File: src/rtl/alu_seq.sv
// Sequential ALU: single-cycle logic/arith/shift ops, plus iterative shift-add multiply
// and restoring divide, both with a valid/ready handshake on the input and output sides.
module alu_seq #(
  parameter int DATA_WIDTH = 32,
  parameter int SHAMT_W    = $clog2(DATA_WIDTH)
) (
  input  logic                  clk,
  input  logic                  rst,
  input  logic                  in_valid,
  output logic                  in_ready,
  input  logic [DATA_WIDTH-1:0] A,
  input  logic [DATA_WIDTH-1:0] B,
  input  logic [4:0]            ALUop,
  input  logic                  flush,
  output logic                  out_valid,
  input  logic                  out_ready,
  output logic [DATA_WIDTH-1:0] Result,
  output logic [DATA_WIDTH-1:0] ResultHi,
  output logic                  Zero,
  output logic                  Overflow,
  output logic                  CarryOut
);

  localparam int W     = DATA_WIDTH;
  localparam int CNT_W = $clog2(DATA_WIDTH);

  localparam logic [4:0] OP_AND  = 5'd0,  OP_OR   = 5'd1,  OP_ADD  = 5'd2,  OP_SUB  = 5'd3;
  localparam logic [4:0] OP_SLT  = 5'd4,  OP_SLTU = 5'd5,  OP_SLL  = 5'd6,  OP_SRL  = 5'd7;
  localparam logic [4:0] OP_SAL  = 5'd8,  OP_SRA  = 5'd9,  OP_LUI  = 5'd10, OP_XOR  = 5'd11;
  localparam logic [4:0] OP_NOR  = 5'd12, OP_MULT = 5'd13, OP_MULTU = 5'd14;
  localparam logic [4:0] OP_DIV  = 5'd15, OP_DIVU = 5'd16;

  typedef enum logic [1:0] {IDLE, BUSY, DONE} state_t;

  state_t           state_reg, state_next;
  logic [W-1:0]     result_reg, result_next;
  logic [W-1:0]     result_hi_reg, result_hi_next;
  logic             zero_reg, zero_next;
  logic             ovf_reg, ovf_next;
  logic             carry_reg, carry_next;
  logic [W-1:0]     acc_reg, acc_next;       // product high half / partial remainder
  logic [W-1:0]     q_reg, q_next;           // multiplier bits / dividend-then-quotient
  logic [W-1:0]     mag_b_reg, mag_b_next;   // multiplicand or divisor magnitude
  logic [W-1:0]     a_orig_reg, a_orig_next;
  logic             is_div_reg, is_div_next;
  logic             neg_a_reg, neg_a_next;
  logic             neg_b_reg, neg_b_next;
  logic             div_zero_reg, div_zero_next;
  logic [CNT_W-1:0] cnt_reg, cnt_next;

  assign in_ready  = (state_reg == IDLE) || ((state_reg == DONE) && out_ready);
  assign out_valid = (state_reg == DONE);
  assign Result    = result_reg;
  assign ResultHi  = result_hi_reg;
  assign Zero      = zero_reg;
  assign Overflow  = ovf_reg;
  assign CarryOut  = carry_reg;

  // Single-cycle datapath, evaluated straight from the request inputs.
  logic [W:0]         add_full, sub_full;
  logic               add_ovf, sub_ovf;
  logic [SHAMT_W-1:0] shamt;
  logic [W-1:0]       sc_res;
  logic               sc_zero, sc_ovf, sc_carry;

  assign add_full = {1'b0, A} + {1'b0, B};
  assign sub_full = {1'b0, A} + {1'b0, ~B} + {{W{1'b0}}, 1'b1};
  assign add_ovf  = (A[W-1] == B[W-1]) && (add_full[W-1] != A[W-1]);
  assign sub_ovf  = (A[W-1] != B[W-1]) && (sub_full[W-1] != A[W-1]);
  assign shamt    = A[SHAMT_W-1:0];

  always_comb begin
    sc_res   = '0;
    sc_zero  = 1'b0;
    sc_ovf   = 1'b0;
    sc_carry = 1'b0;
    case (ALUop)
      OP_AND:  sc_res = A & B;
      OP_OR:   sc_res = A | B;
      OP_ADD:  begin sc_res = add_full[W-1:0]; sc_ovf = add_ovf; sc_carry = add_full[W]; end
      OP_SUB:  begin sc_res = sub_full[W-1:0]; sc_ovf = sub_ovf; sc_carry = sub_full[W]; end
      OP_SLT:  sc_res = {{(W-1){1'b0}}, sub_full[W-1] ^ sub_ovf};
      OP_SLTU: sc_res = {{(W-1){1'b0}}, ~sub_full[W]};
      OP_SLL, OP_SAL: sc_res = B << shamt;
      OP_SRL:  sc_res = B >> shamt;
      OP_SRA:  sc_res = $signed(B) >>> shamt;
      OP_LUI:  sc_res = {B[W/2-1:0], {(W/2){1'b0}}};
      OP_XOR:  sc_res = A ^ B;
      OP_NOR:  sc_res = ~(A | B);
      default: sc_res = '0;
    endcase
    if ((ALUop == OP_AND) || (ALUop == OP_OR) || (ALUop == OP_ADD) ||
        (ALUop == OP_SUB) || (ALUop == OP_XOR) || (ALUop == OP_NOR))
      sc_zero = (sc_res == '0);
  end

  // Operand setup for the iterative unit: signed ops work on magnitudes.
  logic         op_iter, op_signed, op_div;
  logic [W-1:0] abs_a, abs_b;

  assign op_iter   = (ALUop >= OP_MULT) && (ALUop <= OP_DIVU);
  assign op_signed = (ALUop == OP_MULT) || (ALUop == OP_DIV);
  assign op_div    = (ALUop == OP_DIV) || (ALUop == OP_DIVU);
  assign abs_a     = (op_signed && A[W-1]) ? -A : A;
  assign abs_b     = (op_signed && B[W-1]) ? -B : B;

  // One bit per cycle: shift-add multiply (LSB first) or restoring divide (MSB first).
  logic [W:0]     mul_sum, div_shift, div_trial;
  logic           div_ok;
  logic [W-1:0]   step_acc, step_q;
  logic [2*W-1:0] prod, prod_fix;
  logic [W-1:0]   quo_fix, rem_fix, fin_lo, fin_hi;

  assign mul_sum   = {1'b0, acc_reg} + (q_reg[0] ? {1'b0, mag_b_reg} : {(W+1){1'b0}});
  assign div_shift = {acc_reg, q_reg[W-1]};
  assign div_trial = div_shift - {1'b0, mag_b_reg};
  assign div_ok    = ~div_trial[W];
  assign step_acc  = is_div_reg ? (div_ok ? div_trial[W-1:0] : div_shift[W-1:0]) : mul_sum[W:1];
  assign step_q    = is_div_reg ? {q_reg[W-2:0], div_ok} : {mul_sum[0], q_reg[W-1:1]};

  assign prod     = {step_acc, step_q};
  assign prod_fix = (neg_a_reg ^ neg_b_reg) ? -prod : prod;
  assign quo_fix  = (neg_a_reg ^ neg_b_reg) ? -step_q : step_q;
  assign rem_fix  = neg_a_reg ? -step_acc : step_acc;
  assign fin_lo   = is_div_reg ? (div_zero_reg ? {W{1'b1}} : quo_fix) : prod_fix[W-1:0];
  assign fin_hi   = is_div_reg ? (div_zero_reg ? a_orig_reg : rem_fix) : prod_fix[2*W-1:W];

  always_comb begin
    state_next     = state_reg;
    result_next    = result_reg;
    result_hi_next = result_hi_reg;
    zero_next      = zero_reg;
    ovf_next       = ovf_reg;
    carry_next     = carry_reg;
    acc_next       = acc_reg;
    q_next         = q_reg;
    mag_b_next     = mag_b_reg;
    a_orig_next    = a_orig_reg;
    is_div_next    = is_div_reg;
    neg_a_next     = neg_a_reg;
    neg_b_next     = neg_b_reg;
    div_zero_next  = div_zero_reg;
    cnt_next       = cnt_reg;

    case (state_reg)
      IDLE: ;
      BUSY: begin
        acc_next = step_acc;
        q_next   = step_q;
        cnt_next = cnt_reg + CNT_W'(1);
        if (cnt_reg == CNT_W'(W-1)) begin
          state_next     = DONE;
          result_next    = fin_lo;
          result_hi_next = fin_hi;
          zero_next      = 1'b0;
          ovf_next       = 1'b0;
          carry_next     = 1'b0;
          cnt_next       = '0;
        end
      end
      DONE: if (out_ready && !in_valid) state_next = IDLE;
      default: state_next = IDLE;
    endcase

    if (in_valid && in_ready) begin
      if (op_iter) begin
        state_next    = BUSY;
        cnt_next      = '0;
        is_div_next   = op_div;
        neg_a_next    = op_signed && A[W-1];
        neg_b_next    = op_signed && B[W-1];
        div_zero_next = (B == '0);
        a_orig_next   = A;
        acc_next      = '0;
        q_next        = op_div ? abs_a : abs_b;
        mag_b_next    = op_div ? abs_b : abs_a;
      end else begin
        state_next     = DONE;
        result_next    = sc_res;
        result_hi_next = '0;
        zero_next      = sc_zero;
        ovf_next       = sc_ovf;
        carry_next     = sc_carry;
      end
    end

    // Flush overrides any transfer decided above.
    if (flush) begin
      state_next     = IDLE;
      cnt_next       = '0;
      result_next    = '0;
      result_hi_next = '0;
      zero_next      = 1'b0;
      ovf_next       = 1'b0;
      carry_next     = 1'b0;
    end
  end

  always_ff @(posedge clk) begin
    if (rst) begin
      state_reg     <= IDLE;
      result_reg    <= '0;
      result_hi_reg <= '0;
      zero_reg      <= 1'b0;
      ovf_reg       <= 1'b0;
      carry_reg     <= 1'b0;
      acc_reg       <= '0;
      q_reg         <= '0;
      mag_b_reg     <= '0;
      a_orig_reg    <= '0;
      is_div_reg    <= 1'b0;
      neg_a_reg     <= 1'b0;
      neg_b_reg     <= 1'b0;
      div_zero_reg  <= 1'b0;
      cnt_reg       <= '0;
    end else begin
      state_reg     <= state_next;
      result_reg    <= result_next;
      result_hi_reg <= result_hi_next;
      zero_reg      <= zero_next;
      ovf_reg       <= ovf_next;
      carry_reg     <= carry_next;
      acc_reg       <= acc_next;
      q_reg         <= q_next;
      mag_b_reg     <= mag_b_next;
      a_orig_reg    <= a_orig_next;
      is_div_reg    <= is_div_next;
      neg_a_reg     <= neg_a_next;
      neg_b_reg     <= neg_b_next;
      div_zero_reg  <= div_zero_next;
      cnt_reg       <= cnt_next;
    end
  end

endmodule
File: config.mk
export PLATFORM = ihp-sg13g2
export DESIGN_NAME = alu_seq
export DESIGN_NICKNAME = d
export VERILOG_FILES = /design/src/rtl/alu_seq.sv
export SDC_FILE = /design/constraint.sdc
export NUM_CORES = 1
export LEC_CHECK = 0
export ABC_AREA = 0
export BUFFER_PORTS_ARGS = -buffer_cell sg13g2_buf_2
export CAP_MARGIN = 20
export CORE_ASPECT_RATIO = 0.9
export CORE_MARGIN = 20
export CORE_UTILIZATION = 50
export CTS_CLUSTER_DIAMETER = 120
export DETAILED_ROUTE_END_ITERATION = 8
export GPL_TIMING_DRIVEN = 0
export PLACE_DENSITY_LB_ADDON = 0.05
export SYNTH_ARGS = -nofsm -noshare
export SYNTH_HDL_FRONTEND = slang
export SYNTH_SLANG_ARGS = --single-unit
File: constraint.sdc
create_clock -name clk -period 4.9 [get_ports clk]
set_input_delay 0.49 -clock clk [delete_from_list [all_inputs] [get_ports clk]]
set_output_delay 0.49 -clock clk [all_outputs]
set_load 0.02 [all_outputs]
; Word-level counts from Yosys, hierarchy flattened
; Cells that the tools add are included.
[classes]
magnitude_cmp = 2
shift = 3
reduce_logical = 25
add_sub_neg = 11
n_eq_ne = 25
bitwise_logic = 9
n_mux = 54
[ops]
columns = operator, count
row1 = $mux W32, 28
row2 = $pmux W32 S12, 1
row3 = $neg A32 Y32, 4
row4 = $add A32 B32 Y33, 3
row5 = $logic_not A32 Y1, 2
row6 = $mux W64, 1
row7 = $neg A64 Y64, 1
row8 = $not A32 Y32, 2
row9 = $eq A5 B4 Y1 const B, 7
row10 = $add A33 B1 Y33 const B, 1
row11 = $sub A33 B32 Y33, 1
row12 = $and A32 B32 Y32, 1
row13 = $or A32 B32 Y32, 1
row14 = $shl A32 B5 Y32, 1
row15 = $shr A32 B5 Y32, 1
row16 = $sshr A32 B5 Y32, 1
row17 = $xor A32 B32 Y32, 1
row18 = $eq A5 B3 Y1 const B, 4
row19 = $mux W5, 4
row20 = $mux W1, 13
row21 = $eq A5 B2 Y1 const B, 2
row22 = $eq A5 B5 Y1 const B, 2
row23 = $logic_and A1 B1 Y1, 8
row24 = $logic_or A1 B1 Y1, 8
row25 = 22 further kinds, 31
[word_totals]
elab_cells = 144
output_inout_bits = 69
register_bits = 206
input_bits = 74

; Logic depth before layout (Yosys ltp)
; Gate-level depths: netlist (run 1).
[logic_depth]
word_depth = 11
ltp_mapped = 28
depth_no_buf = 17

; Least setup slack after synthesis (run 1)
; OpenSTA, ideal clock, no wires.
[synth_path]
kind = reg-to-reg
from = register mag_b_reg[15]
to = register result_hi_reg[31], in the netlist ResultHi[31]
t_arrival_ps = 3174
path_slack_ps = 1592
stages_incl_launch_ff = 28
n_path_buf = 10
setup_ps = 134
required_time_ps = 4766
period_less_slack_ps = 3308
cell_sequence = dfrbpq_1 > buf_8 > nor2b_2 > buf_8 > nor4_2 > nand4_1 > nor4_2 > a221oi_1 > buf_4 > a221oi_1 > buf_8 > and3_2 > buf_8 > mux2_1 > a22oi_1 > buf_1 > and4_1 > buf_4 > nand3_1 > buf_2 > nor3_2 > buf_8 > nand4_1 > buf_4 > o21ai_1 > xor2_1 > nor3_1 > nor4_2
[synth_between]
elab_chain_len = 11
elab_cells_between_ends = 17
classes_between = add/sub: 4 / mux: 12 / bitwise: 1
[synth_rtl]
columns = element, line
row1 = start: declaration, 43  ; logic [W-1:0] mag_b_reg, mag_b_next;
row2 = start signal: assignment, 225  ; mag_b_reg <= mag_b_next;
row3 = $sub A33 B32 Y33 or $mux W32 (tied branches), "116, 114"
row4 = $mux W32 or $add A32 B32 Y33 (tied branches), "118, 114"
row5 = $mux W32, 118  ; assign step_acc = is_div_reg ? (div_ok ? div_trial[W-1:0] : div_shift[W-1:0]) : mul_sum[W:1];
row6 = $neg A32 Y32, 124  ; assign rem_fix = neg_a_reg ? -step_acc : step_acc;
row7 = $mux W32, 124
row8 = $mux W32, 126  ; assign fin_hi = is_div_reg ? (div_zero_reg ? a_orig_reg : rem_fix) : prod_fix[2*W-1:W];
row9 = $mux W32 *, 126
row10 = $mux W32 *, 151  ; if (cnt_reg == CNT_W'(W-1)) begin
row11 = $mux W32 *, 145  ; case (state_reg)
row12 = $mux W32, 166  ; if (op_iter) begin
row13 = $mux W32 *, 165  ; if (in_valid && in_ready) begin
row14 = end signal: assignment, 219  ; result_hi_reg <= result_hi_next;
row15 = end: declaration, 37  ; logic [W-1:0] result_hi_reg, result_hi_next;
; Every way passes the cells marked *; elsewhere a longest branch is shown, timed or not.
; A chain may end at the register's enable or synchronous reset.

; Worst setup path in the final report (run 1)
[layout_path]
from = input A[2]
to = register zero_reg, in the netlist Zero
[layout_between]
elab_chain_len = 10
elab_cells_between_ends = 19
classes_between = add/sub: 3 / eq/ne: 1 / shift: 3 / mux: 4 / bitwise: 6 / reduce/logical: 2
[layout_rtl]
columns = element, line
row1 = start: declaration, 11  ; input logic [DATA_WIDTH-1:0] A,
row2 = $add A32 B32 Y33, 67  ; assign sub_full = {1'b0, A} + {1'b0, ~B} + {{W{1'b0}}, 1'b1};
row3 = $add A33 B1 Y33, 67
row4 = $ne A1 B1 Y1, 69  ; assign sub_ovf = (A[W-1] != B[W-1]) && (sub_full[W-1] != A[W-1]);
row5 = $logic_and A1 B1 Y1, 69
row6 = $xor A1 B1 Y1, 82  ; OP_SLT: sc_res = {{(W-1){1'b0}}, sub_full[W-1] ^ sub_ovf};
row7 = $pmux W32 S12 *, 77  ; case (ALUop)
row8 = $logic_not A32 Y1 *, 94  ; sc_zero = (sc_res == '0);
row9 = $mux W1 *, 92  ; if ((ALUop == OP_AND) || (ALUop == OP_OR) || (ALUop == OP_ADD) ||
row10 = $mux W1 *, 166
row11 = $mux W1 *, 165
row12 = end signal: assignment, 220  ; zero_reg <= zero_next;
row13 = end: declaration, 38  ; logic zero_reg, zero_next;
; Marks and branches as above.

==> results.py, run 1 <==
metrics = {
    "outcome": {
        "status": "finished clean",
    },
    "timing": {
        "hold_viol": 0,
        "max_freq_mhz": 205,
        "rsz0062_at_grt": "no",
        "min_period_ns": 4.87,
        "setup_viol": 0,
        "fin_crit_sh_pct": 99.4,
        "worst_pin_slew_ns": 0.703,
        "fin_tns_setup_ns": 0,
        "fin_ws_ns": 0.0305,
        "clock_skew_ns": 0.0120,
        "drv_fanout": 0,
        "max-slew-margin-rel_pct": 72.0,
        "final_max_slew_viol_count": 0,
    },
    "final_layout": {
        "syn2layout_area_growth_pct": 12.3,
        "nNetsFinal": 5410,
        "drive_gt1_share_pct": 5.43,
        "num_antenna_cells": 0,
    },
    "synth": {
        "synthMuxAreaShare_pct": 7.85,
        "synth_cell_types": 37,
        "synth_area_leaders": "dfrbpq_1 (19%), nand2_1 (8.5%), o21ai_1 (7.8%)",
        "synthSimpleGateAreaFrac_pct": 31.4,
        "syn-cell-area_mm2": 0.0534,
        "synth_area_per_cell_um2": 11.5,
        "syn_inst": 4650,
        "yosys_warnings": 1,
        "yosysTopAreaCell": "dfrbpq_1",
        "synthTopCellsByCount": "nand2_1 (624), buf_1 (518), o21ai_1 (459)",
        "yosysMostFrequentCell": "nand2_1",
        "ys_seq_elements": 206,
        "synth_comb_area_leader": "simple AND/OR/NAND/NOR gates",
        "synthXorXnorAreaFrac_pct": 8.15,
        "synth_sequential_area_ratio_pct": 18.9,
        "yosys.area.top_type_share_pct": 18.9,
        "synth_compound_area_share_pct": 22.6,
        "dominantRegCellSynth": "dfrbpq_1",
    },
    "routing": {
        "dr_wl_metal3_um": 89400,
        "dr.first_iter.drc_count": 3998,
        "vias": 38200,
        "wl_metal4_um": 33400,
        "viasPerCell": 7.16,
        "wire_per_inst_um": 39.2,
        "dr.pass1.iters": 5,
        "postRouteAntennaNets": 0,
        "drt-metal2-wl_um": 83400,
        "drc": 0,
        "wl_um": 209000,
    },
    "clock_tree": {
        "ctsRootBufferMaster": "buf_16",
        "clk_pin_slew_worst_paths_ns": 0.02,
        "cts_tree": "built",
        "holdBufCountCts": 0,
        "numCtsBuffers": 32,
        "cts.sinks": 206,
        "h-tree-depth": 2,
        "cts.path.max_buffers": 3,
        "clk_latency_ns": 0.27,
    },
    "critical_path": {
        "critPathMaxFanout": 8,
        "critPathLaunch": "A[2]",
        "critPathLaunchType": "input pin",
        "cp.required_ns": 5.04,
        "r2r-start": "q_reg[0]",
        "worst_setup_path_end_kind": "flop",
        "critPathArrivalTime_ns": 5.01,
        "path_class": "input pin to flop",
        "rrSetupSlack_ns": 0.19,
    },
    "power": {
        "power.density_mw_per_mm2": 93.3,
        "ir_worst_vdd_uv": 6570,
        "power.share.clock_pct": 28.3,
        "p_int_w": 0.00396,
        "p_leak_nw": 3010,
        "p_comb_share_pct": 30.0,
        "switching_share_pct": 29.3,
        "p_sw_w": 0.00164,
        "power.share.sequential_pct": 41.7,
    },
    "floorplan": {
        "taps": 0,
        "io_pins": 143,
        "core_area_mm2": 0.105,
        "start_util_pct": 50.7,
        "chipHeight_um": 350,
        "fp.dieW_um": 385,
        "die-area_mm2": 0.135,
        "rows": 81,
    },
    "global_route": {
        "use_metal4_pct": 5.72,
        "grt_use_total_pct": 19.5,
        "grtUsagemetal3_pct": 30.2,
        "grt_pass1_wl_um": 292000,
        "grt_start_max_net_pins": 9,
        "antenna_found_initial": 1,
        "grt_pass1_vias": 35200,
        "grtUsagemetal2_pct": 43.6,
        "overflow": 0,
        "busiest_layer": "Metal2",
    },
    "placement": {
        "pre_cts_ws_ns": -0.818,
        "hpwl_um": 178000,
        "portBuffers": 82,
        "place_congestion": 0.609,
    },
    "run": {
        "maxCapViolCount": 0,
    },
    "min_path": {
        "hp-class": "flop to flop",
        "hp-start": "Zero",
    },
}
## critical path, stage by stage
cell	delay, ns
buf_2	0.09
buf_1	0.17
buf_1	0.28
buf_1	0.21
buf_1	0.23
buf_1	0.17
buf_1	0.24
buf_2	0.18
buf_1	0.27
buf_1	0.25
buf_1	0.25
o21ai_1	0.11
nand2_1	0.09
a22oi_1	0.19
nor4_2	0.50
and4_1	0.26
nand4_1	0.21
nor4_1	0.21
nand4_1	0.15
nor4_1	0.21
nand4_1	0.17
nand2_1	0.06
## stage by stage
stage                     area, um^2  std cells  hold WS (ns)  total power (W)  utilization, %
final                          60000       5338         0.288          0.00560            57.0
after CTS                      59900       5329         0.293          0.00553            56.8
after detailed placement       58200       5291         0.288          0.00395            55.3
after floorplan                54900       4855         0.276          0.00341               -
after global placement         55700       4937         0.284          0.00386            52.8
after global routing           60000       5338         0.308          0.00576            57.0
## power by group through the flow
| stage | sequential [W] | clock (W) | combinational (W) |
|---|---|---|---|
| after floorplan | 0.00235 | 0 | 0.00106 |
| after global placement | 0.00235 | 0 | 0.00151 |
| after detailed placement | 0.00235 | 0 | 0.00160 |
| after CTS | 0.00234 | 0.00158 | 0.00161 |
| after global routing | 0.00234 | 0.00165 | 0.00177 |
| final | 0.00234 | 0.00159 | 0.00168 |
## area by class of cell
cell class	instances	area, um^2
Buffer	642	5290
Clock buffer	35	1570
Clock inverter	1	5.44
Fill cell	6534	45300
Inverter	120	655
Multi-Input combinational cell	3681	37400
Sequential cell	206	10100
Tie cell	206	1500
Timing Repair Buffer	447	3490
## cell families (layout without fill, tap and decap cells)
| logic type | Yosys count | count (layout) |
|---|---|---|
| other | 1 | 206 |
| multiplexers | 197 | 197 |
| XOR/XNOR | 300 | 300 |
| buffers and inverters | 762 | 1245 |
| AO/OA/AOI/OAI | 1210 | 1210 |
| flip-flops | 206 | 206 |
| AND/OR/NAND/NOR | 1974 | 1974 |
## final timing paths
kind,to,cells after the start
worst max register to register,ResultHi[29],30
worst min register to register,Zero,2
worst max-delay path,Zero,22
worst min-delay path,Zero,2
## metal layers
layer / vias to the layer above / part of all wire (%)
Metal1: 17200 / -
Metal2: 17800 / 40
Metal3: 2972 / 43
Metal4: 191 / 16
Metal5: - / 1.3
## what timing repair did
item                                    in CTS  in global routing
pin swaps                                    2                  7
endpoints found under the setup margin      44                 34
resized for setup                           15                 19
setup buffers                                2                  9
## layout by cell type (no fill, tap or decap), drive strengths merged, types with 100 or more instances in the layout
| cell | count |
|---|---|
| nor2b | 106 |
| and2 | 105 |
| dfrbpq | 206 |
| buf | 1124 |
| nor2 | 449 |
| a22oi | 110 |
| nor3 | 134 |
| a21oi | 444 |
| xor2 | 100 |
| nand3 | 162 |
| xnor2 | 200 |
| a221oi | 102 |
| nand2 | 624 |
| nand2b | 103 |
| mux2 | 166 |
| tiehi | 206 |
| o21ai | 459 |
| inv | 121 |
No activity file was read; power rests on OpenSTA's default activity.
==> inputs of run 2 (changes only) <==
Clock period 4.9 ns to 4 ns, I/O delays scaled along.
==> results.py, run 2 (synthesis results as in run 1) <==
metrics = {
    "clock_tree": {
        "numCtsBuffers": 32,
        "clk_pin_slew_worst_paths_ns": 0.02,
        "ctsRootBufferMaster": "buf_16",
        "h-tree-depth": 2,
        "cts.sinks": 206,
        "clk_latency_ns": 0.27,
        "cts_tree": "built",
        "cts.path.max_buffers": 3,
        "holdBufCountCts": 0,
    },
    "routing": {
        "dr.pass1.iters": 5,
        "dr.first_iter.drc_count": 4162,
        "postRouteAntennaNets": 0,
        "viasPerCell": 7.09,
        "wl_um": 212000,
        "vias": 38900,
        "drc": 0,
        "wire_per_inst_um": 38.6,
    },
    "critical_path": {
        "critPathArrivalTime_ns": 4.18,
        "max_stage_delay_ns": 0.35,
        "worst_setup_path_end_kind": "flop",
        "crit_top_cell": "buf_8",
        "crit_buf_inv": 12,
        "critPathLaunchType": "flop",
        "crit_slowest_cell": "a221oi_1",
        "critPathTopFamily": "simple AND/OR/NAND/NOR gates",
        "critPathMaxFanout": 8,
        "path_class": "flop to flop",
        "cp.required_ns": 4.15,
    },
    "timing": {
        "rsz0062_at_grt": "yes",
        "setup_viol": 1,
        "clock_skew_ns": 0.0126,
        "max-slew-margin-rel_pct": 78.0,
        "hold_viol": 0,
        "min_period_ns": 4.03,
        "worst_pin_slew_ns": 0.551,
        "drv_fanout": 0,
        "fin_ws_ns": -0.0287,
        "max_freq_mhz": 248,
        "final_max_slew_viol_count": 0,
        "fin_crit_sh_pct": 101,
    },
    "floorplan": {
        "rows": 81,
        "die-area_mm2": 0.135,
        "chipHeight_um": 350,
        "core_area_mm2": 0.105,
        "fp.dieW_um": 385,
        "taps": 0,
        "io_pins": 143,
        "start_util_pct": 50.7,
    },
    "global_route": {
        "grt_pass1_vias": 35700,
        "grt_pass1_wl_um": 296000,
        "grt_use_total_pct": 19.8,
        "antenna_found_initial": 1,
        "grt_start_max_net_pins": 9,
        "overflow": 0,
    },
    "power": {
        "power.density_mw_per_mm2": 114,
        "ir_worst_vdd_uv": 8100,
        "p_leak_nw": 2910,
    },
    "run": {
        "maxCapViolCount": 0,
    },
    "final_layout": {
        "fin_area_mm2": 0.0623,
        "nNetsFinal": 5563,
        "num_antenna_cells": 0,
        "final_util_pct": 59.1,
        "drive_gt1_share_pct": 7.79,
        "syn2layout_area_growth_pct": 16.6,
        "final_cell_mix": "buf_1 (920), nand2_1 (623), o21ai_1 (459)",
        "layout_commonest_cell": "buf_1",
    },
    "placement": {
        "place_congestion": 0.609,
        "post_dp_cell_area_mm2": 0.0582,
        "portBuffers": 82,
        "hpwl_um": 178000,
    },
    "outcome": {
        "status": "complete, but fails checks",
        "violations": "negative setup slack",
    },
    "min_path": {
        "hp-class": "flop to flop",
    },
}
[run 2: cell type report]
| type | count | area [um^2] |
|---|---|---|
| tie cells | 206 | 1500 |
| clock buffers | 35 | 1570 |
| clock inverters | 1 | 5.44 |
| multi-input cells | 3681 | 37700 |
| fillers | 6409 | 43100 |
| flip-flops and latches | 206 | 10100 |
| inverters | 120 | 659 |
| plain buffers | 629 | 5400 |
| repair buffers | 613 | 5390 |
[run 2: per-stage QoR]
stage	power, W	setup TNS, ns	hold WS (ns)	cells	setup WS, ns
4_1_cts	0.00686	0	0.293	5428	0.00222
6_report	0.00712	-0.0287	0.290	5491	-0.0287
3_3_place_gp	0.00473	-5.09	0.284	4937	-0.522
2_1_floorplan	0.00418	0	0.276	4855	0.692
3_5_place_dp	0.00484	-81.33	0.288	5291	-1.72
5_1_grt	0.00732	-1.12	0.308	5491	-0.178
[run 2: what timing repair did]
| action | 4_1_cts | 5_1_grt |
|---|---|---|
| setup endpoints to repair | 91 | 40 |
| resized for setup | 111 | 129 |
| setup buffers | 107 | 100 |
| pin swaps | 27 | 69 |
[run 2: per-layer routing]
layer | wire length [um] | global-route usage [%] | share of wire [%] | up-vias
Metal1 | - | - | - | 17500
Metal2 | 84800 | 44.0 | 40 | 18100
Metal3 | 89500 | 30.4 | 42 | 3067
Metal4 | 34500 | 6.00 | 16 | 237
Metal5 | 3240 | 0.500 | 1.5 | -
[run 2: power breakdown]
group / switching (W) / internal [W] / total [W]
Sequential: 0.0000168 / 0.00285 / 0.00286
Clock: 0.000690 / 0.00125 / 0.00195
Combinational: 0.00137 / 0.000945 / 0.00232
[run 2: path summary, 6_finish.rpt]
check | startpoint | slack [ns] | end | cells after the start
worst max-delay path | mag_b_reg[7] | -0.03 | ResultHi[29] | 28
worst min-delay path | Zero | 0.29 | Zero | 2
worst max register to register | mag_b_reg[7] | -0.03 | ResultHi[29] | 28
worst min register to register | Zero | 0.29 | Zero | 2
[run 2: tightest hold or removal path: stages (launching register included)]
cell and delay [ns]:
dfrbpq_1 0.17, nand3_1 0.04, nand2_1 0.04
==> inputs of run 3 (changes only) <==
Settings changed: CORE_UTILIZATION 50 to 55.
==> results.py, run 3 (synthesis results as in run 1) <==
metrics = {
    "outcome": {
        "status": "finished clean",
    },
    "routing": {
        "wire_per_inst_um": 37.4,
        "wl_metal4_um": 35300,
        "wl_um": 204000,
        "dr_wl_metal3_um": 84900,
        "drc": 0,
        "drt-metal2-wl_um": 81500,
        "dr.first_iter.drc_count": 4199,
        "viasPerCell": 7.16,
        "dr.pass1.iters": 5,
        "postRouteAntennaNets": 0,
        "vias": 39000,
    },
    "global_route": {
        "grt_pass1_wl_um": 286000,
        "grt_use_total_pct": 20.6,
        "grt_start_max_net_pins": 9,
        "grt_pass1_vias": 35500,
        "overflow": 0,
        "antenna_found_initial": 0,
    },
    "floorplan": {
        "rows": 77,
        "fp.dieW_um": 369,
        "die-area_mm2": 0.124,
        "chipHeight_um": 336,
        "taps": 0,
        "core_area_mm2": 0.0956,
        "start_util_pct": 55.9,
        "io_pins": 143,
    },
    "critical_path": {
        "cp.required_ns": 4.15,
        "critPathMaxFanout": 7,
        "critPathArrivalTime_ns": 4.12,
        "crit_top_cell": "buf_8",
        "critPathLaunchType": "flop",
        "path_class": "flop to flop",
        "max_stage_delay_ns": 0.30,
        "worst_setup_path_end_kind": "flop",
        "crit_slowest_cell": "a221oi_1",
    },
    "power": {
        "switching_share_pct": 29.0,
        "ir_worst_vdd_uv": 11700,
        "p_int_w": 0.00496,
        "power.density_mw_per_mm2": 113,
        "power.share.sequential_pct": 40.9,
        "p_comb_share_pct": 31.3,
        "p_leak_nw": 2350,
        "power.share.clock_pct": 27.8,
        "p_sw_w": 0.00203,
    },
    "clock_tree": {
        "clk_latency_ns": 0.28,
        "cts_tree": "built",
        "cts.sinks": 206,
        "h-tree-depth": 2,
        "numCtsBuffers": 32,
        "clk_pin_slew_worst_paths_ns": 0.02,
        "cts.path.max_buffers": 3,
        "ctsRootBufferMaster": "buf_16",
        "holdBufCountCts": 0,
    },
    "placement": {
        "hpwl_um": 171000,
        "portBuffers": 82,
        "place_congestion": 0.645,
        "post_dp_cell_area_mm2": 0.0582,
        "dp.cells": 5291,
        "pre_cts_ws_ns": -1.86,
    },
    "run": {
        "maxCapViolCount": 0,
    },
    "final_layout": {
        "num_antenna_cells": 0,
        "layout_commonest_cell": "buf_1",
        "final_util_pct": 64.6,
        "instances_no_fill": 5449,
        "drive_gt1_share_pct": 7.18,
        "fin_area_mm2": 0.0617,
        "final_cell_mix": "buf_1 (908), nand2_1 (623), o21ai_1 (459)",
        "nNetsFinal": 5521,
        "syn2layout_area_growth_pct": 15.5,
        "n_fill_cell": 5515,
    },
    "timing": {
        "max-slew-margin-rel_pct": 80.7,
        "fin_ws_ns": 0.0236,
        "fin_crit_sh_pct": 99.4,
        "hold_viol": 0,
        "min_period_ns": 3.98,
        "setup_viol": 0,
        "clock_skew_ns": 0.0182,
        "worst_pin_slew_ns": 0.485,
        "max_freq_mhz": 251,
        "drv_fanout": 0,
        "final_max_slew_viol_count": 0,
        "rsz0062_at_grt": "yes",
    },
    "min_path": {
        "hp-class": "flop to flop",
    },
}
[run 3: what timing repair did]
item                       in CTS  in global routing
pin swaps                      29                 48
resized for setup              98                 95
setup endpoints to repair      91                 36
setup buffers                  82                 64
[run 3: worst paths after layout]
check	start	endpoint	slack (ns)	depth (start not counted)
setup / recovery	mag_b_reg[0]	ResultHi[29]	0.02	29
hold / removal	Zero	Zero	0.28	2
setup reg to reg	mag_b_reg[0]	ResultHi[29]	0.02	29
hold reg to reg	Zero	Zero	0.28	2
[run 3: final cells by class]
type                            instances  area (um^2)  area share [%]
Clock inverter                          1         5.44         0.00882
Clock buffer                           35         1570            2.54
Timing Repair Buffer                  571         4940            8.01
Buffer                                629         5310            8.60
Sequential cell                       206        10100            16.4
Inverter                              120          660            1.07
Tie cell                              206         1500            2.42
Multi-Input combinational cell       3681        37700            61.0
[run 3: per-stage QoR]
stage	power (W)	TNS, ns	hold slack, ns
CTS	0.00681	0	0.281
global placement	0.00470	-1.86	0.278
floorplan	0.00418	0	0.276
detailed placement	0.00481	-80.54	0.278
global route	0.00717	-0.444	0.307
finish	0.00699	0	0.284
[run 3: power groups by stage]
stage / logic [W] / clock network (W) / registers [W]
after floorplan: 0.00130 / 0 / 0.00288
after global placement: 0.00182 / 0 / 0.00288
after detailed placement: 0.00193 / 0 / 0.00288
after CTS: 0.00201 / 0.00194 / 0.00286
after global routing: 0.00230 / 0.00201 / 0.00286
final: 0.00219 / 0.00194 / 0.00286
[run 3: worst max-delay path, delay by kind of cell (launching register included)]
kind | cells | cell delay [ns]
AO/OA/AOI/OAI | 7 | 1.05
AND/OR/NAND/NOR | 9 | 1.26
flip-flops | 1 | 0.18
XOR/XNOR | 1 | 0.11
buffers and inverters | 12 | 1.25
[run 3: metal layers]
metal / track usage [%] / up-vias / share of wire, %
Metal1: - / 17500 / -
Metal2: 46.6 / 18000 / 40
Metal3: 31.1 / 3328 / 42
Metal4: 6.98 / 249 / 17
Metal5: 0.327 / - / 1.1
